**src/rtl/gray_sync_pkg.sv**
```systemverilog
// Shared definitions for the Gray-pointer synchroniser.
//   g2b / b2g / popcount operate on a zero-extended word so that any pointer
//   width up to PTR_MAX_W can use them; upper zero bits do not change the result.
//   sync_state_t holds the warm-up / run state encoding.
package gray_sync_pkg;

    localparam int PTR_MAX_W = 32;

    typedef logic [PTR_MAX_W-1:0] ptr_word_t;

    typedef enum logic {
        ST_WARMUP = 1'b0,
        ST_RUN    = 1'b1
    } sync_state_t;

    function automatic ptr_word_t g2b(input ptr_word_t g);
        ptr_word_t b;
        b[PTR_MAX_W-1] = g[PTR_MAX_W-1];
        for (int i = PTR_MAX_W - 2; i >= 0; i--) begin
            b[i] = b[i+1] ^ g[i];
        end
        return b;
    endfunction

    function automatic ptr_word_t b2g(input ptr_word_t b);
        return b ^ (b >> 1);
    endfunction

    function automatic int popcount(input ptr_word_t v);
        int cnt;
        cnt = 0;
        for (int i = 0; i < PTR_MAX_W; i++) begin
            cnt += int'(v[i]);
        end
        return cnt;
    endfunction

endpackage

```
**src/rtl/gray_sync_chain.sv**
```systemverilog
// Bare multi-flop synchroniser chain for a Gray-coded pointer.
// Nothing else lives here so CDC/synthesis attributes can target this module alone.
//   clk    in  1   destination-domain clock
//   rst_n  in  1   synchronous active-low reset
//   d      in  N   asynchronous Gray pointer
//   q      out N   output of the last stage (STAGES edges after d)
module gray_sync_chain #(
    parameter int N      = 4,
    parameter int STAGES = 2
) (
    input  logic         clk,
    input  logic         rst_n,
    input  logic [N-1:0] d,
    output logic [N-1:0] q
);

    logic [N-1:0] stage_q [STAGES];

    always_ff @(posedge clk) begin
        if (!rst_n) begin
            for (int k = 0; k < STAGES; k++) begin
                stage_q[k] <= '0;
            end
        end else begin
            stage_q[0] <= d;
            for (int k = 1; k < STAGES; k++) begin
                stage_q[k] <= stage_q[k-1];
            end
        end
    end

    assign q = stage_q[STAGES-1];

endmodule

```
**src/rtl/gray_ptr_sync.sv**
```systemverilog
// Gray pointer synchroniser for async FIFO pointer crossing, destination side.
// Synchronises the pointer, converts it to binary, reports the modular advance
// and flags/counts multi-bit steps. Pulses are masked until the chain and the
// output stage hold real post-reset data.
//   clk        in  1      destination-domain clock
//   rst_n      in  1      synchronous active-low reset
//   gray_in    in  N      Gray pointer from the source domain
//   clr_err    in  1      clears err_cnt (wins over a coincident increment)
//   sync_gray  out N      last synchroniser stage
//   sync_bin   out N      registered binary of sync_gray
//   bin_delta  out N      (new - old) mod 2^N of the synced binary pointer
//   changed    out 1      pulse: synced pointer moved
//   gray_err   out 1      pulse: more than one bit changed between samples
//   err_cnt    out ERR_W  saturating count of gray_err pulses
//   ready      out 1      warm-up complete
//
// state     | meaning
// ST_WARMUP | wcnt counts 0..STAGES; changed/gray_err/bin_delta held at 0
// ST_RUN    | normal reporting; ready=1 until the next reset
module gray_ptr_sync
    import gray_sync_pkg::*;
#(
    parameter int N      = 4,
    parameter int STAGES = 2,
    parameter int ERR_W  = 8
) (
    input  logic             clk,
    input  logic             rst_n,
    input  logic [N-1:0]     gray_in,
    input  logic             clr_err,
    output logic [N-1:0]     sync_gray,
    output logic [N-1:0]     sync_bin,
    output logic [N-1:0]     bin_delta,
    output logic             changed,
    output logic             gray_err,
    output logic [ERR_W-1:0] err_cnt,
    output logic             ready
);

    localparam int                WCNT_W    = $clog2(STAGES + 1);
    localparam logic [WCNT_W-1:0] WCNT_LAST = WCNT_W'(STAGES);
    localparam logic [ERR_W-1:0]  ERR_MAX   = '1;

    sync_state_t       state_q, state_d;
    logic [WCNT_W-1:0] wcnt_q, wcnt_d;
    logic [N-1:0]      gray_prev;
    logic [N-1:0]      bin_now;
    logic [N-1:0]      diff;
    logic              violation;

    logic              ready_d;
    logic              changed_d;
    logic              gray_err_d;
    logic [N-1:0]      bin_delta_d;
    logic [ERR_W-1:0]  err_cnt_d;

    gray_sync_chain #(
        .N      (N),
        .STAGES (STAGES)
    ) u_chain (
        .clk   (clk),
        .rst_n (rst_n),
        .d     (gray_in),
        .q     (sync_gray)
    );

    assign bin_now   = N'(g2b(ptr_word_t'(sync_gray)));
    assign diff      = sync_gray ^ gray_prev;
    assign violation = popcount(ptr_word_t'(diff)) > 1;

    always_comb begin
        state_d     = state_q;
        wcnt_d      = wcnt_q;
        ready_d     = ready;
        changed_d   = 1'b0;
        gray_err_d  = 1'b0;
        bin_delta_d = '0;
        err_cnt_d   = err_cnt;

        case (state_q)
            ST_WARMUP: begin
                if (wcnt_q == WCNT_LAST) begin
                    state_d = ST_RUN;
                    ready_d = 1'b1;
                end else begin
                    wcnt_d = wcnt_q + 1'b1;
                end
            end
            ST_RUN: begin
                ready_d     = 1'b1;
                changed_d   = |diff;
                gray_err_d  = violation;
                // sync_bin always equals g2b(gray_prev), so this is new - old.
                bin_delta_d = bin_now - sync_bin;
            end
        endcase

        if (clr_err) begin
            err_cnt_d = '0;
        end else if (gray_err_d && (err_cnt != ERR_MAX)) begin
            err_cnt_d = err_cnt + 1'b1;
        end
    end

    always_ff @(posedge clk) begin
        if (!rst_n) begin
            state_q   <= ST_WARMUP;
            wcnt_q    <= '0;
            gray_prev <= '0;
            sync_bin  <= '0;
            bin_delta <= '0;
            changed   <= 1'b0;
            gray_err  <= 1'b0;
            err_cnt   <= '0;
            ready     <= 1'b0;
        end else begin
            state_q   <= state_d;
            wcnt_q    <= wcnt_d;
            gray_prev <= sync_gray;
            sync_bin  <= bin_now;
            bin_delta <= bin_delta_d;
            changed   <= changed_d;
            gray_err  <= gray_err_d;
            err_cnt   <= err_cnt_d;
            ready     <= ready_d;
        end
    end

endmodule
```
**config.mk**
```make
export PLATFORM = asap7
export DESIGN_NAME = gray_ptr_sync
export DESIGN_NICKNAME = d
export VERILOG_FILES = /design/src/rtl/gray_sync_pkg.sv /design/src/rtl/gray_sync_chain.sv /design/src/rtl/gray_ptr_sync.sv
export SDC_FILE = /design/constraint.sdc
export NUM_CORES = 1
export LEC_CHECK = 0
export BUFFER_PORTS_ARGS = -buffer_cell BUFx2_ASAP7_75t_R
export CAP_MARGIN = 20
export CORE_ASPECT_RATIO = 1.5
export CORE_MARGIN = 1
export CORE_UTILIZATION = 55
export CORNER = TC
export CTS_CLUSTER_DIAMETER = 5
export CTS_CLUSTER_SIZE = 40
export DETAILED_ROUTE_END_ITERATION = 6
export PLACE_DENSITY_LB_ADDON = 0.25
export SYNTH_ARGS = -nofsm -noshare
export SYNTH_HDL_FRONTEND = slang
export SYNTH_SLANG_ARGS = --single-unit
```
**constraint.sdc**
```tcl
# times in ps, capacitances in fF
create_clock -name clk -period 670 [get_ports clk]
set_input_delay 33.5 -clock clk [delete_from_list [all_inputs] [get_ports clk]]
set_output_delay 33.5 -clock clk [all_outputs]
set_load 5 [all_outputs]
```
After elaboration in Yosys (flattened, before gate mapping) --
Memory sizes are Yosys's and may differ from the RTL's. Index checks and enable logic that the tools add are counted.
Operators by class: $mul 0, eq/ne operators 3, shift operators 0, divide/modulo/power cells 0, reduce and logical (&&, ||, !) cells 5, $add $sub $neg 6, bitwise logic cells 9, $lt $le $gt $ge 1, muxes and demuxes 9
Operator list (count):
- $add 8x1->8 const B | 1
- $mux 4 | 2
- $ne 8x8->1 const B | 1
- $mux 1 | 6
- $add 3x1->4 | 1
- $gt 4x1->1 const B | 1
- $reduce_and 2->1 | 2
- $reduce_or 4->1 | 1
- $sub 4x4->4 | 1
- $xor 4x4->4 | 1
- $add 2x1->3 | 1
- $not 1->1 | 3
- $xor 1x1->1 | 3
- $add 1x1->2 | 1
- $add 2x1->2 const B | 1
- $eq 2x2->1 const B | 1
- $ne 2x2->1 const B | 1
- $or 1x1->1 | 2
- $pmux 1 s2 | 1
- $reduce_or 2->1 | 1
- $logic_and 1x1->1 | 1
Word-level totals: bits of input ports 7, memory bits (read-only) 0, bits in writable memories 8, output and inout port bits 23, bits in registers 26, memories 1, logic and storage cells 43, latch bits 0
Memories:
- u_chain.stage_q | words 2, bits a word 4, rd ports 2, clocked after memory_dff 0, write ports 2, RTL line gray_sync_chain.sv:17 | logic [N-1:0] stage_q [STAGES];

Longest topological paths before layout --
Gate-level depths: netlist (run 1).
depth after elaboration 7, mapped depth 9, gate-level depth less buffers 9

Modules after synthesis --
From an unflattened synthesis (run 1), not the netlist that was laid out.
Unflattened totals: cell total of the unflattened synthesis 160, area, all modules 21.214 um^2
By module, submodules not included:
- gray_ptr_sync | instances 1, sequential area each 7.290 um^2, area an instance 17.540 um^2, cells an instance 132
- gray_sync_chain | instances 1, sequential area each 2.333 um^2, area an instance 3.674 um^2, cells an instance 28

Worst setup path before layout (run 1) --
Ideal clock, no wire load.
kind register to register, start point memory u_chain.stage_q[1][3] (netlist: u_chain.stage_q[0][7]), end point register bin_delta[2], slack 340.2 ps, setup time 16.8 ps, cell stages (with the launch flop) 10, data arrival time 313.1 ps, period minus slack after synthesis 329.8 ps, data required time 653.2 ps, buffers on the path 0, cells stage by stage DFFHQNx1 XOR2x2 XNOR2x1 INVx3 XNOR2x1 NOR2x1 FAx1 XNOR2x2 XNOR2x2 AND2x2
RTL lines:
- start, declared | RTL line gray_sync_chain.sv:17
- end signal, assigned | RTL line gray_ptr_sync.sv:121 | bin_delta <= bin_delta_d;
- end, declared | RTL line gray_ptr_sync.sv:33 | output logic [N-1:0] bin_delta,

==> flow_summary.toml, run 1 <==
[drt]
wl_um = 295
vias_per_cell = 5.24
drtIter0Drc = 39
wl_per_cell_um = 1.22
drc = 0
dr.pass1.iters = 2
ant_nets = 0
num_vias = 1264

[hold_path]
hold_start = "gray_in[0]"
holdCritPathClass = "primary input to flip-flop"
hold_path_end = "u_chain.stage_q[0][0]"
whs_path_depth = 3

[synth]
synthSimpleGateAreaFrac = 0.215
yosysUniqueCellTypes = 26
synth_adder_area_share = 0.00982
synth_compound_area_frac = 0.124
synthesis.instances = 156
ys_ff_latch = 33
syn_area_um2 = 20.8
synth_area_leaders = "DFFHQNx1 (46%), AND2x2 (6.3%), INVx1 (6.1%), XNOR2x1 (5.1%), OAI21x1 (3.9%)"
seq_area_frac_synth = 0.463
synth_top_area_cell = "DFFHQNx1"
synth_nets = 164
synth_comb_area_leader = "simple AND/OR/NAND/NOR gates"
synthDominantCellAreaShare = 0.463
synth_warnings = 1
syn_avg_cell_area_um2 = 0.133
synth_xor_area_frac = 0.0814

[cells_and_area]
multi_input_area_um2 = 8.94
drive_gt1_frac = 0.396
design_area_um2 = 25.1
stdcell_count = 241
n_antenna_cell = 0
nets = 194
area_growth_syn_to_layout_pct = 20.8
nFillCells = 192
final_util = 0.693
regArea_um2 = 9.62

[floorplanning]
die_y_um = 9.53
rows = 27
boundaryPins = 30
dieWidth_um = 7.02
fp.dieArea_um2 = 66.9
initial_core_util = 0.574
core_area_um2 = 36.2

[power_and_ir_drop]
leakagePower_nw = 22.1
switching_share = 0.247
power.density_nw_per_um2 = 5760
power_switching_w = 0.0000357
p_seq_frac = 0.464
p_clk_frac = 0.380
combPwrFrac = 0.156
p_int_w = 0.000109
max-vdd-ir-drop_v = 0.00272

[clocking]
cts_buffers = 5
clk_root_buffer_cell = "BUFx2"
clock_sinks = 33
h-tree-depth = 2
cts_hold_buf = 4
cts_buffer_depth = 2
clk_latency_ps = 51
ctsResizeCount = 0
cts_setup_buffers = 0
cts_tree = "done"
clk_pin_slew_ps = 32

[global_routing]
grt.busiest_layer = "M3"
grt_pass1_vias = 1241
grtUsagem3 = 0.128
grt-ovfl-total = 0
grtUsagem2 = 0.0957
grt_pass1_wl_um = 494
grtUsageTotal = 0.0591
grt_use_m4 = 0.0285
grt_start_max_net_pins = 19

[timing]
finalSetupTns_ps = 0
setup_viol = 0
layout_setup_ws_ps = 324
slew_headroom = 0.681
min_period_ps = 346
max_freq_mhz = 2890
finClkSkew_ps = 4.48
rsz0062_at_grt = "false"
hold_viol = 0
fin_crit_sh = 0.517
slew_violations = 0
tightestPinTransition_ps = 102

[worst_setup_path]
max_stage_delay_ps = 74
ff2ff_path_depth = 9
worstPathArrival_ps = 386
end_kind = "flip-flop"
crit_path_cell_trace = "XOR2x2 -> XNOR2x1 -> INVx3 -> XNOR2x1 -> NOR2x1 -> FAx1 -> XNOR2x2 -> XNOR2x2 -> AND2x2"
crit_required_ps = 710
cp_slowest_cell = "DFFHQNx1"
cp_max_fo = 6
regToRegEndpoint = "bin_delta[2]"
reg2reg_slack_ps = 324
worst-path-buf-inv = 1
cp_top_family = "XOR/XNOR gates"
start_kind = "flip-flop"
crit_type = "flip-flop to flip-flop"
reg2reg_from = "u_chain.stage_q[0][7]"

[placement]
pre_cts_ws_ps = 327
hpwl_um = 237
io_buffer_count = 29
dp.cells = 229
placed_cell_area_um2 = 23.6
globalplace.congestion = 0.491

[outcome]
outcome = "complete, no violations"

[run]
cap_violations = 0
[power groups by stage]
stage                     clock (W)  combinational [W]  sequential (W)
final                     0.0000550          0.0000225       0.0000670
after global routing      0.0000569          0.0000235       0.0000673
after CTS                 0.0000552          0.0000227       0.0000671
after detailed placement          0          0.0000222       0.0000696
after global placement            0          0.0000219       0.0000694
after floorplan                   0          0.0000201       0.0000685
[sequential cells by signal, indices dropped and copies added, names as in the netlist, 2 cells and up]
signal and cells:
u_chain.stage_q 8, gray_prev 4, wcnt_q 2, bin_delta 4, sync_bin 3, err_cnt 8
[cell families (layout without fill, tap and decap cells)]
group,Yosys count,after routing
and+or+nand+nor,49,49
buffers and inverters,40,71
DFF,33,33
AOI/OAI and AO/OA,23,23
xor gates and xnor gates,10,10
adders and majority gates,1,1
[layout by cell type, fill, tap and decap left out, drive strengths merged]
cell type,instances
AND2,15
OR3,6
DFFHQN,33
OA21,2
NOR2,9
AND5,1
AOI21,3
OAI21,7
OR4,6
INV,30
AND4,2
AO21,4
OA211,6
OR5,1
XNOR2,8
OAI22,1
OR2,4
AND3,4
BUF,41
FA,1
NAND2,1
XOR2,2
[per-stage QoR]
step / hold WS [ps] / total power, W
finish: 12.5 / 0.000145
global route: 8.75 / 0.000148
CTS: 11.5 / 0.000145
detailed placement: 49.5 / 0.0000918
global placement: 49.1 / 0.0000913
floorplan: 39.5 / 0.0000885
[worst max path at each step]
stage                               start           end  slack, ps  cells after the start
floorplan           u_chain.stage_q[0][7]  bin_delta[2]        340                      9
global placement    u_chain.stage_q[0][7]  bin_delta[2]        335                      9
detailed placement  u_chain.stage_q[0][7]  bin_delta[2]        327                      9
CTS                 u_chain.stage_q[0][7]  bin_delta[2]        322                      9
global route        u_chain.stage_q[0][7]  bin_delta[2]        309                      9
finish              u_chain.stage_q[0][7]  bin_delta[2]        324                      9
[worst register-to-register path, delay by kind of cell (launching register included)]
kind                     cells  stage delay, ps
AND/OR/NAND/NOR              2              40
adder cells (fa/ha/maj)      1              28
flip-flops                   1              74
buffers and inverters        1              17
XOR/XNOR                     5             177
[synth_stat cells]
| cell | instances |
|---|---|
| BUFx2 | 8 |
| XNOR2x1 | 6 |
| OAI22x1 | 1 |
| INVx1 | 29 |
| OR5x1 | 1 |
| XOR2x2 | 2 |
| NOR2x1 | 9 |
| OR3x1 | 6 |
| DFFHQNx1 | 33 |
| AO21x1 | 4 |
| AND3x1 | 3 |
| NAND2x1 | 1 |
| AND5x1 | 1 |
| AND2x2 | 15 |
| BUFx6f | 2 |
| OA211x2 | 6 |
| FAx1 | 1 |
| AND4x1 | 2 |
| XNOR2x2 | 2 |
| AND3x2 | 1 |
| INVx3 | 1 |
| OAI21x1 | 7 |
| OA21x2 | 2 |
| AOI21x1 | 3 |
| OR4x1 | 6 |
| OR2x2 | 4 |
[metal layers]
metal / vias up / wire [µm]
M7: - / 0
M6: 0 / 0
M5: 0 / 16
M4: 24 / 21
M3: 54 / 162
M2: 648 / 93
M1: 538 / -
[final cells by class]
| cell class | instances | share of cell area |
|---|---|---|
| Clock buffer | 8 | 0.0482 |
| Tap cell | 54 | 0.0628 |
| Timing Repair Buffer | 33 | 0.0959 |
| Multi-Input combinational cell | 83 | 0.356 |
| Inverter | 30 | 0.0535 |
| Sequential cell | 33 | 0.383 |
(Power assumes the default switching activity.)
==> run 2: changes to the inputs <==
--- a/config.mk
+++ b/config.mk
@@ -9,7 +9,7 @@
 export CAP_MARGIN = 20
 export CORE_ASPECT_RATIO = 1.5
 export CORE_MARGIN = 1
-export CORE_UTILIZATION = 55
+export CORE_UTILIZATION = 50
 export CORNER = TC
 export CTS_CLUSTER_DIAMETER = 5
 export CTS_CLUSTER_SIZE = 40
==> constraint.sdc (replaced) <==
# times in ps, capacitances in fF
create_clock -name clk -period 300 [get_ports clk]
set_input_delay 15 -clock clk [delete_from_list [all_inputs] [get_ports clk]]
set_output_delay 15 -clock clk [all_outputs]
set_load 5 [all_outputs]
==> flow_summary.toml, run 2 (same netlist as run 1, synthesis figures left out) <==
[outcome]
outcome = "finished, violations left"
violations = "negative setup slack"

[worst_setup_path]
cp_slowest_cell = "DFFHQNx1"
worst-path-buf-inv = 1
cp_top_family = "XOR/XNOR gates"
regToRegEndpoint = "bin_delta[2]"
cp_max_fo = 2
end_kind = "flip-flop"
ff2ff_path_depth = 9
reg2reg_slack_ps = -7
reg2reg_from = "u_chain.stage_q[0][7]"
max_stage_delay_ps = 60
start_kind = "flip-flop"
crit_type = "flip-flop to flip-flop"
worstPathArrival_ps = 346
crit_path_cell_trace = "XOR2x2 -> XNOR2x1 -> INVx3 -> XNOR2x1 -> NOR2x1 -> FAx1 -> XNOR2x2 -> XNOR2x2 -> AND2x2"
crit_required_ps = 339

[floorplanning]
die_y_um = 9.90
boundaryPins = 30
rows = 28
fp.dieArea_um2 = 71.9
initial_core_util = 0.530
dieWidth_um = 7.26
core_area_um2 = 39.2

[clocking]
clk_root_buffer_cell = "BUFx2"
h-tree-depth = 2
clk_latency_ps = 50
clk_pin_slew_ps = 28
cts_tree = "done"
cts_buffers = 5
clock_sinks = 33
cts_buffer_depth = 2

[run]
cap_violations = 0

[power_and_ir_drop]
max-vdd-ir-drop_v = 0.00316
switching_share = 0.277
p_seq_frac = 0.549
p_int_w = 0.000196
power.density_nw_per_um2 = 10500
power_switching_w = 0.0000754
p_clk_frac = 0.244
leakagePower_nw = 23.3
combPwrFrac = 0.206
power_w = 0.000272

[drt]
drc = 0
ant_nets = 0
num_vias = 1307
wl_per_cell_um = 1.21
drtIter0Drc = 15
vias_per_cell = 5.07
dr.pass1.iters = 2
wl_um = 313

[placement]
globalplace.congestion = 0.495
dp.cells = 241
io_buffer_count = 29
hpwl_um = 249

[timing]
slew_violations = 0
layout_setup_ws_ps = -6.54
min_period_ps = 307
slew_headroom = 0.795
whs_ps = 1.39
setup_viol = 2
hold_viol = 0
fin_crit_sh = 1.02
rsz0062_at_grt = "true"
tightestPinTransition_ps = 65.7
finClkSkew_ps = 3.79
max_freq_mhz = 3260

[cells_and_area]
layout_commonest_cell = "BUFx2"
reg_top3 = "err_cnt (8), u_chain.stage_q (8)"
final_util = 0.661
layout_common_cells = "BUFx2 (45), DFFHQNx1 (33), INVx1 (29), AND2x2 (15)"
drive_gt1_frac = 0.441
nFillCells = 206
stdcell_count = 258
n_antenna_cell = 0
area_growth_syn_to_layout_pct = 24.6
nets = 209

[hold_path]
hold_path_end = "wcnt_q[1]"
holdCritPathClass = "primary input to flip-flop"
whs_path_depth = 2
hold_start = "rst_n"

[global_routing]
grt_start_max_net_pins = 19
grtUsageTotal = 0.0572
grt_pass1_vias = 1336
grt-ovfl-total = 0
grt_pass1_wl_um = 527
## run 2: cell count changes in the layout (fill, tap and decap cells not counted)
cell    before  now
BUFx10       2    0
BUFx6f       0    2
BUFx3        0    9
BUFx24       1    0
BUFx2       38   45
## run 2: stage by stage
step | area, µm² | setup TNS (ps) | setup slack (ps)
floorplan | 20.8 | -29.8 | -29.8
detailed placement | 24.6 | -7.10 | -7.10
global placement | 24.6 | 0 | 1.87
CTS | 25.7 | -8.66 | -8.66
global route | 25.9 | -25.9 | -15.5
finish | 25.9 | -6.79 | -6.54
## run 2: worst max-delay path by stage
stage | startpoint | end | slack [ps] | depth (start not counted)
final | u_chain.stage_q[0][7] | bin_delta[2] | -7 | 9
after global routing | u_chain.stage_q[0][7] | bin_delta[2] | -15 | 9
after CTS | u_chain.stage_q[0][7] | bin_delta[2] | -9 | 9
after detailed placement | u_chain.stage_q[0][7] | bin_delta[2] | -7 | 9
after global placement | u_chain.stage_q[0][6] | bin_delta[2] | 2 | 9
after floorplan | u_chain.stage_q[0][7] | bin_delta[2] | -30 | 9
## run 2: what timing repair did
item / CTS / global route
hold buffers: 8 / 0
hold endpoints to repair: 4 / 0
setup buffers: 0 / 1
resized for setup: 0 / 1
pin swaps: 0 / 2
setup endpoints to repair: 1 / 1
## run 2: worst reg2reg max path, delay by kind of cell (launching register included)
kind,cells,stage delay (ps)
fa+ha+maj,1,29
flops,1,60
buf+inv,1,13
xor+xnor,5,156
simple gates,2,39
## run 2: final cells by class
| type | instances | area (µm²) | area share |
|---|---|---|---|
| flip-flops and latches | 33 | 9.62 | 0.372 |
| clock buffers | 8 | 0.583 | 0.0225 |
| multi-input cells | 83 | 8.94 | 0.345 |
| well taps | 56 | 1.63 | 0.0631 |
| repair buffers | 48 | 3.78 | 0.146 |
| inverters | 30 | 1.34 | 0.0518 |
## run 2: power by group through the flow
stage	Clock [W]	Combinational (W)	Sequential, W
global placement	0	0.0000532	0.000155
floorplan	0	0.0000448	0.000153
global route	0.0000718	0.0000586	0.000150
detailed placement	0	0.0000539	0.000155
CTS	0.0000674	0.0000559	0.000149
finish	0.0000664	0.0000560	0.000149
## run 2: per-layer routing
metal  wire length, µm  share of wire  track usage  vias to the layer above
M1                   -              -            -                      568
M2                  98           0.31       0.0879                      667
M3                 173           0.55        0.131                       56
M4                  30          0.096       0.0328                       16
M5                  11          0.035       0.0240                        0
M6                   0              0            0                        0
M7                   0              0            0                        -
==> run 3: changes to the inputs <==
--- a/config.mk
+++ b/config.mk
@@ -11,9 +11,11 @@
 export CORE_MARGIN = 1
 export CORE_UTILIZATION = 50
 export CORNER = TC
+export CTS_BUF_LIST = BUFx16f_ASAP7_75t_R
 export CTS_CLUSTER_DIAMETER = 5
 export CTS_CLUSTER_SIZE = 40
 export DETAILED_ROUTE_END_ITERATION = 6
+export HOLD_SLACK_MARGIN = 8.0
 export PLACE_DENSITY_LB_ADDON = 0.25
 export SYNTH_ARGS = -nofsm -noshare
 export SYNTH_HDL_FRONTEND = slang
==> flow_summary.toml, run 3 (same netlist as run 1, synthesis figures left out) <==
[drt]
ant_nets = 0
maxUsedRoutingLayer = "M5"
dr.pass1.iters = 2
wl_um = 313
vias_per_cell = 5.11
wl_m3_um = 172
drc = 0
m2_length_um = 98
wl_per_cell_um = 1.24
num_vias = 1293
wl_m4_um = 30
drtIter0Drc = 14

[clocking]
clk_pin_slew_ps = 9
ctsResizeCount = 0
clk_root_buffer_cell = "BUFx16f"
clk_latency_ps = 39
cts_buffer_depth = 2
h-tree-depth = 2
cts_tree = "done"
cts_buffers = 5
clock_sinks = 33

[floorplanning]
boundaryPins = 30
initial_core_util = 0.530
fp.dieArea_um2 = 71.9
dieWidth_um = 7.26
rows = 28
die_y_um = 9.90
core_area_um2 = 39.2

[outcome]
violations = "negative setup slack"
outcome = "finished, violations left"

[power_and_ir_drop]
max-vdd-ir-drop_v = 0.00627
p_clk_frac = 0.449
power_switching_w = 0.0000874
leakagePower_nw = 24.8
combPwrFrac = 0.146
power_w = 0.000375
p_seq_frac = 0.406
switching_share = 0.233
p_int_w = 0.000288
power.density_nw_per_um2 = 14100

[placement]
dp.cells = 241
placed_cell_area_um2 = 24.6
io_buffer_count = 29
globalplace.congestion = 0.495
hpwl_um = 249

[timing]
rsz0062_at_grt = "true"
whs_ps = 12.6
tightestPinTransition_ps = 65.7
layout_setup_ws_ps = -3.89
slew_headroom = 0.795
max_freq_mhz = 3290
setup_viol = 1
min_period_ps = 304
fin_crit_sh = 1.01
finClkSkew_ps = 2.33
slew_violations = 0
hold_viol = 0

[cells_and_area]
nets = 204
n_antenna_cell = 0
reg_top3 = "err_cnt (8), u_chain.stage_q (8)"
area_growth_syn_to_layout_pct = 28.1
stdcell_count = 253
layout_common_cells = "DFFHQNx1 (33), BUFx2 (33), INVx1 (32), AND2x2 (15)"
design_area_um2 = 26.6
drive_gt1_frac = 0.411
final_util = 0.679

[worst_setup_path]
worstPathArrival_ps = 330
end_kind = "flip-flop"
ff2ff_path_depth = 9
start_kind = "flip-flop"
cp_max_fo = 2
reg2reg_from = "u_chain.stage_q[0][7]"
crit_type = "flip-flop to flip-flop"
crit_required_ps = 327
regToRegEndpoint = "bin_delta[2]"
reg2reg_slack_ps = -4

[global_routing]
grt_pass1_wl_um = 527
grtUsageTotal = 0.0580
grt_pass1_vias = 1320
grt_start_max_net_pins = 19
grt-ovfl-total = 0

[run]
cap_violations = 0

[hold_path]
hold_path_end = "u_chain.stage_q[0][1]"
holdCritPathClass = "primary input to flip-flop"
whs_path_depth = 3
hold_start = "gray_in[1]"
-- run 3: cell count changes in the layout (fill, tap and decap cells not counted) --
cell / previous run / this run
BUFx16f: 0 / 5
BUFx2: 45 / 33
BUFx6f: 2 / 1
INVx1: 29 / 32
-- run 3: metal layers --
layer  track usage  vias to the layer above
M1               -                      557
M2          0.0868                      662
M3           0.132                       55
M4          0.0334                       19
M5          0.0274                        0
M6               0                        0
M7               0                        -
-- run 3: critical path: stages (launching register included) --
cell and delay, ps:
DFFHQNx1 54, XOR2x2 42, XNOR2x1 27, INVx3 13, XNOR2x1 17, NOR2x1 20, FAx1 29, XNOR2x2 41
XNOR2x2 28, AND2x2 19
-- run 3: per-stage QoR --
| step | TNS (ps) | worst slack (ps) |
|---|---|---|
| after CTS | -5.45 | -5.45 |
| after floorplan | -29.8 | -29.8 |
| after global placement | 0 | 1.87 |
| after global routing | -14.0 | -14.0 |
| final | -3.89 | -3.89 |
| after detailed placement | -7.10 | -7.10 |
-- run 3: power groups by stage --
stage               clock (W)  combinational (W)  sequential (W)
floorplan                   0          0.0000448        0.000153
global placement            0          0.0000532        0.000155
detailed placement          0          0.0000539        0.000155
CTS                  0.000170          0.0000551        0.000152
global route         0.000175          0.0000573        0.000153
finish               0.000168          0.0000547        0.000152
-- run 3: worst max path at each step --
stage,startpoint,to,slack [ps],cells after the start
2_1_floorplan,u_chain.stage_q[0][7],bin_delta[2],-30,9
3_3_place_gp,u_chain.stage_q[0][6],bin_delta[2],2,9
3_5_place_dp,u_chain.stage_q[0][7],bin_delta[2],-7,9
4_1_cts,u_chain.stage_q[0][7],bin_delta[2],-5,9
5_1_grt,u_chain.stage_q[0][6],bin_delta[2],-14,9
6_report,u_chain.stage_q[0][7],bin_delta[2],-4,9
-- run 3: cell type report --
cell class / instances / area (µm²)
fillers: 208 / 12.6
flip-flops and latches: 33 / 9.62
multi-input cells: 83 / 8.94
repair buffers: 43 / 3.34
well taps: 56 / 1.63
clock buffers: 5 / 1.60
inverters: 30 / 1.34
clock inverters: 3 / 0.131
-- run 3: what timing repair did --
action                                  4_1_cts  5_1_grt
setup buffers                                 0        0
hold buffers                                  4        0
endpoints found under the setup margin        1        1
endpoints found under the hold margin         4        0
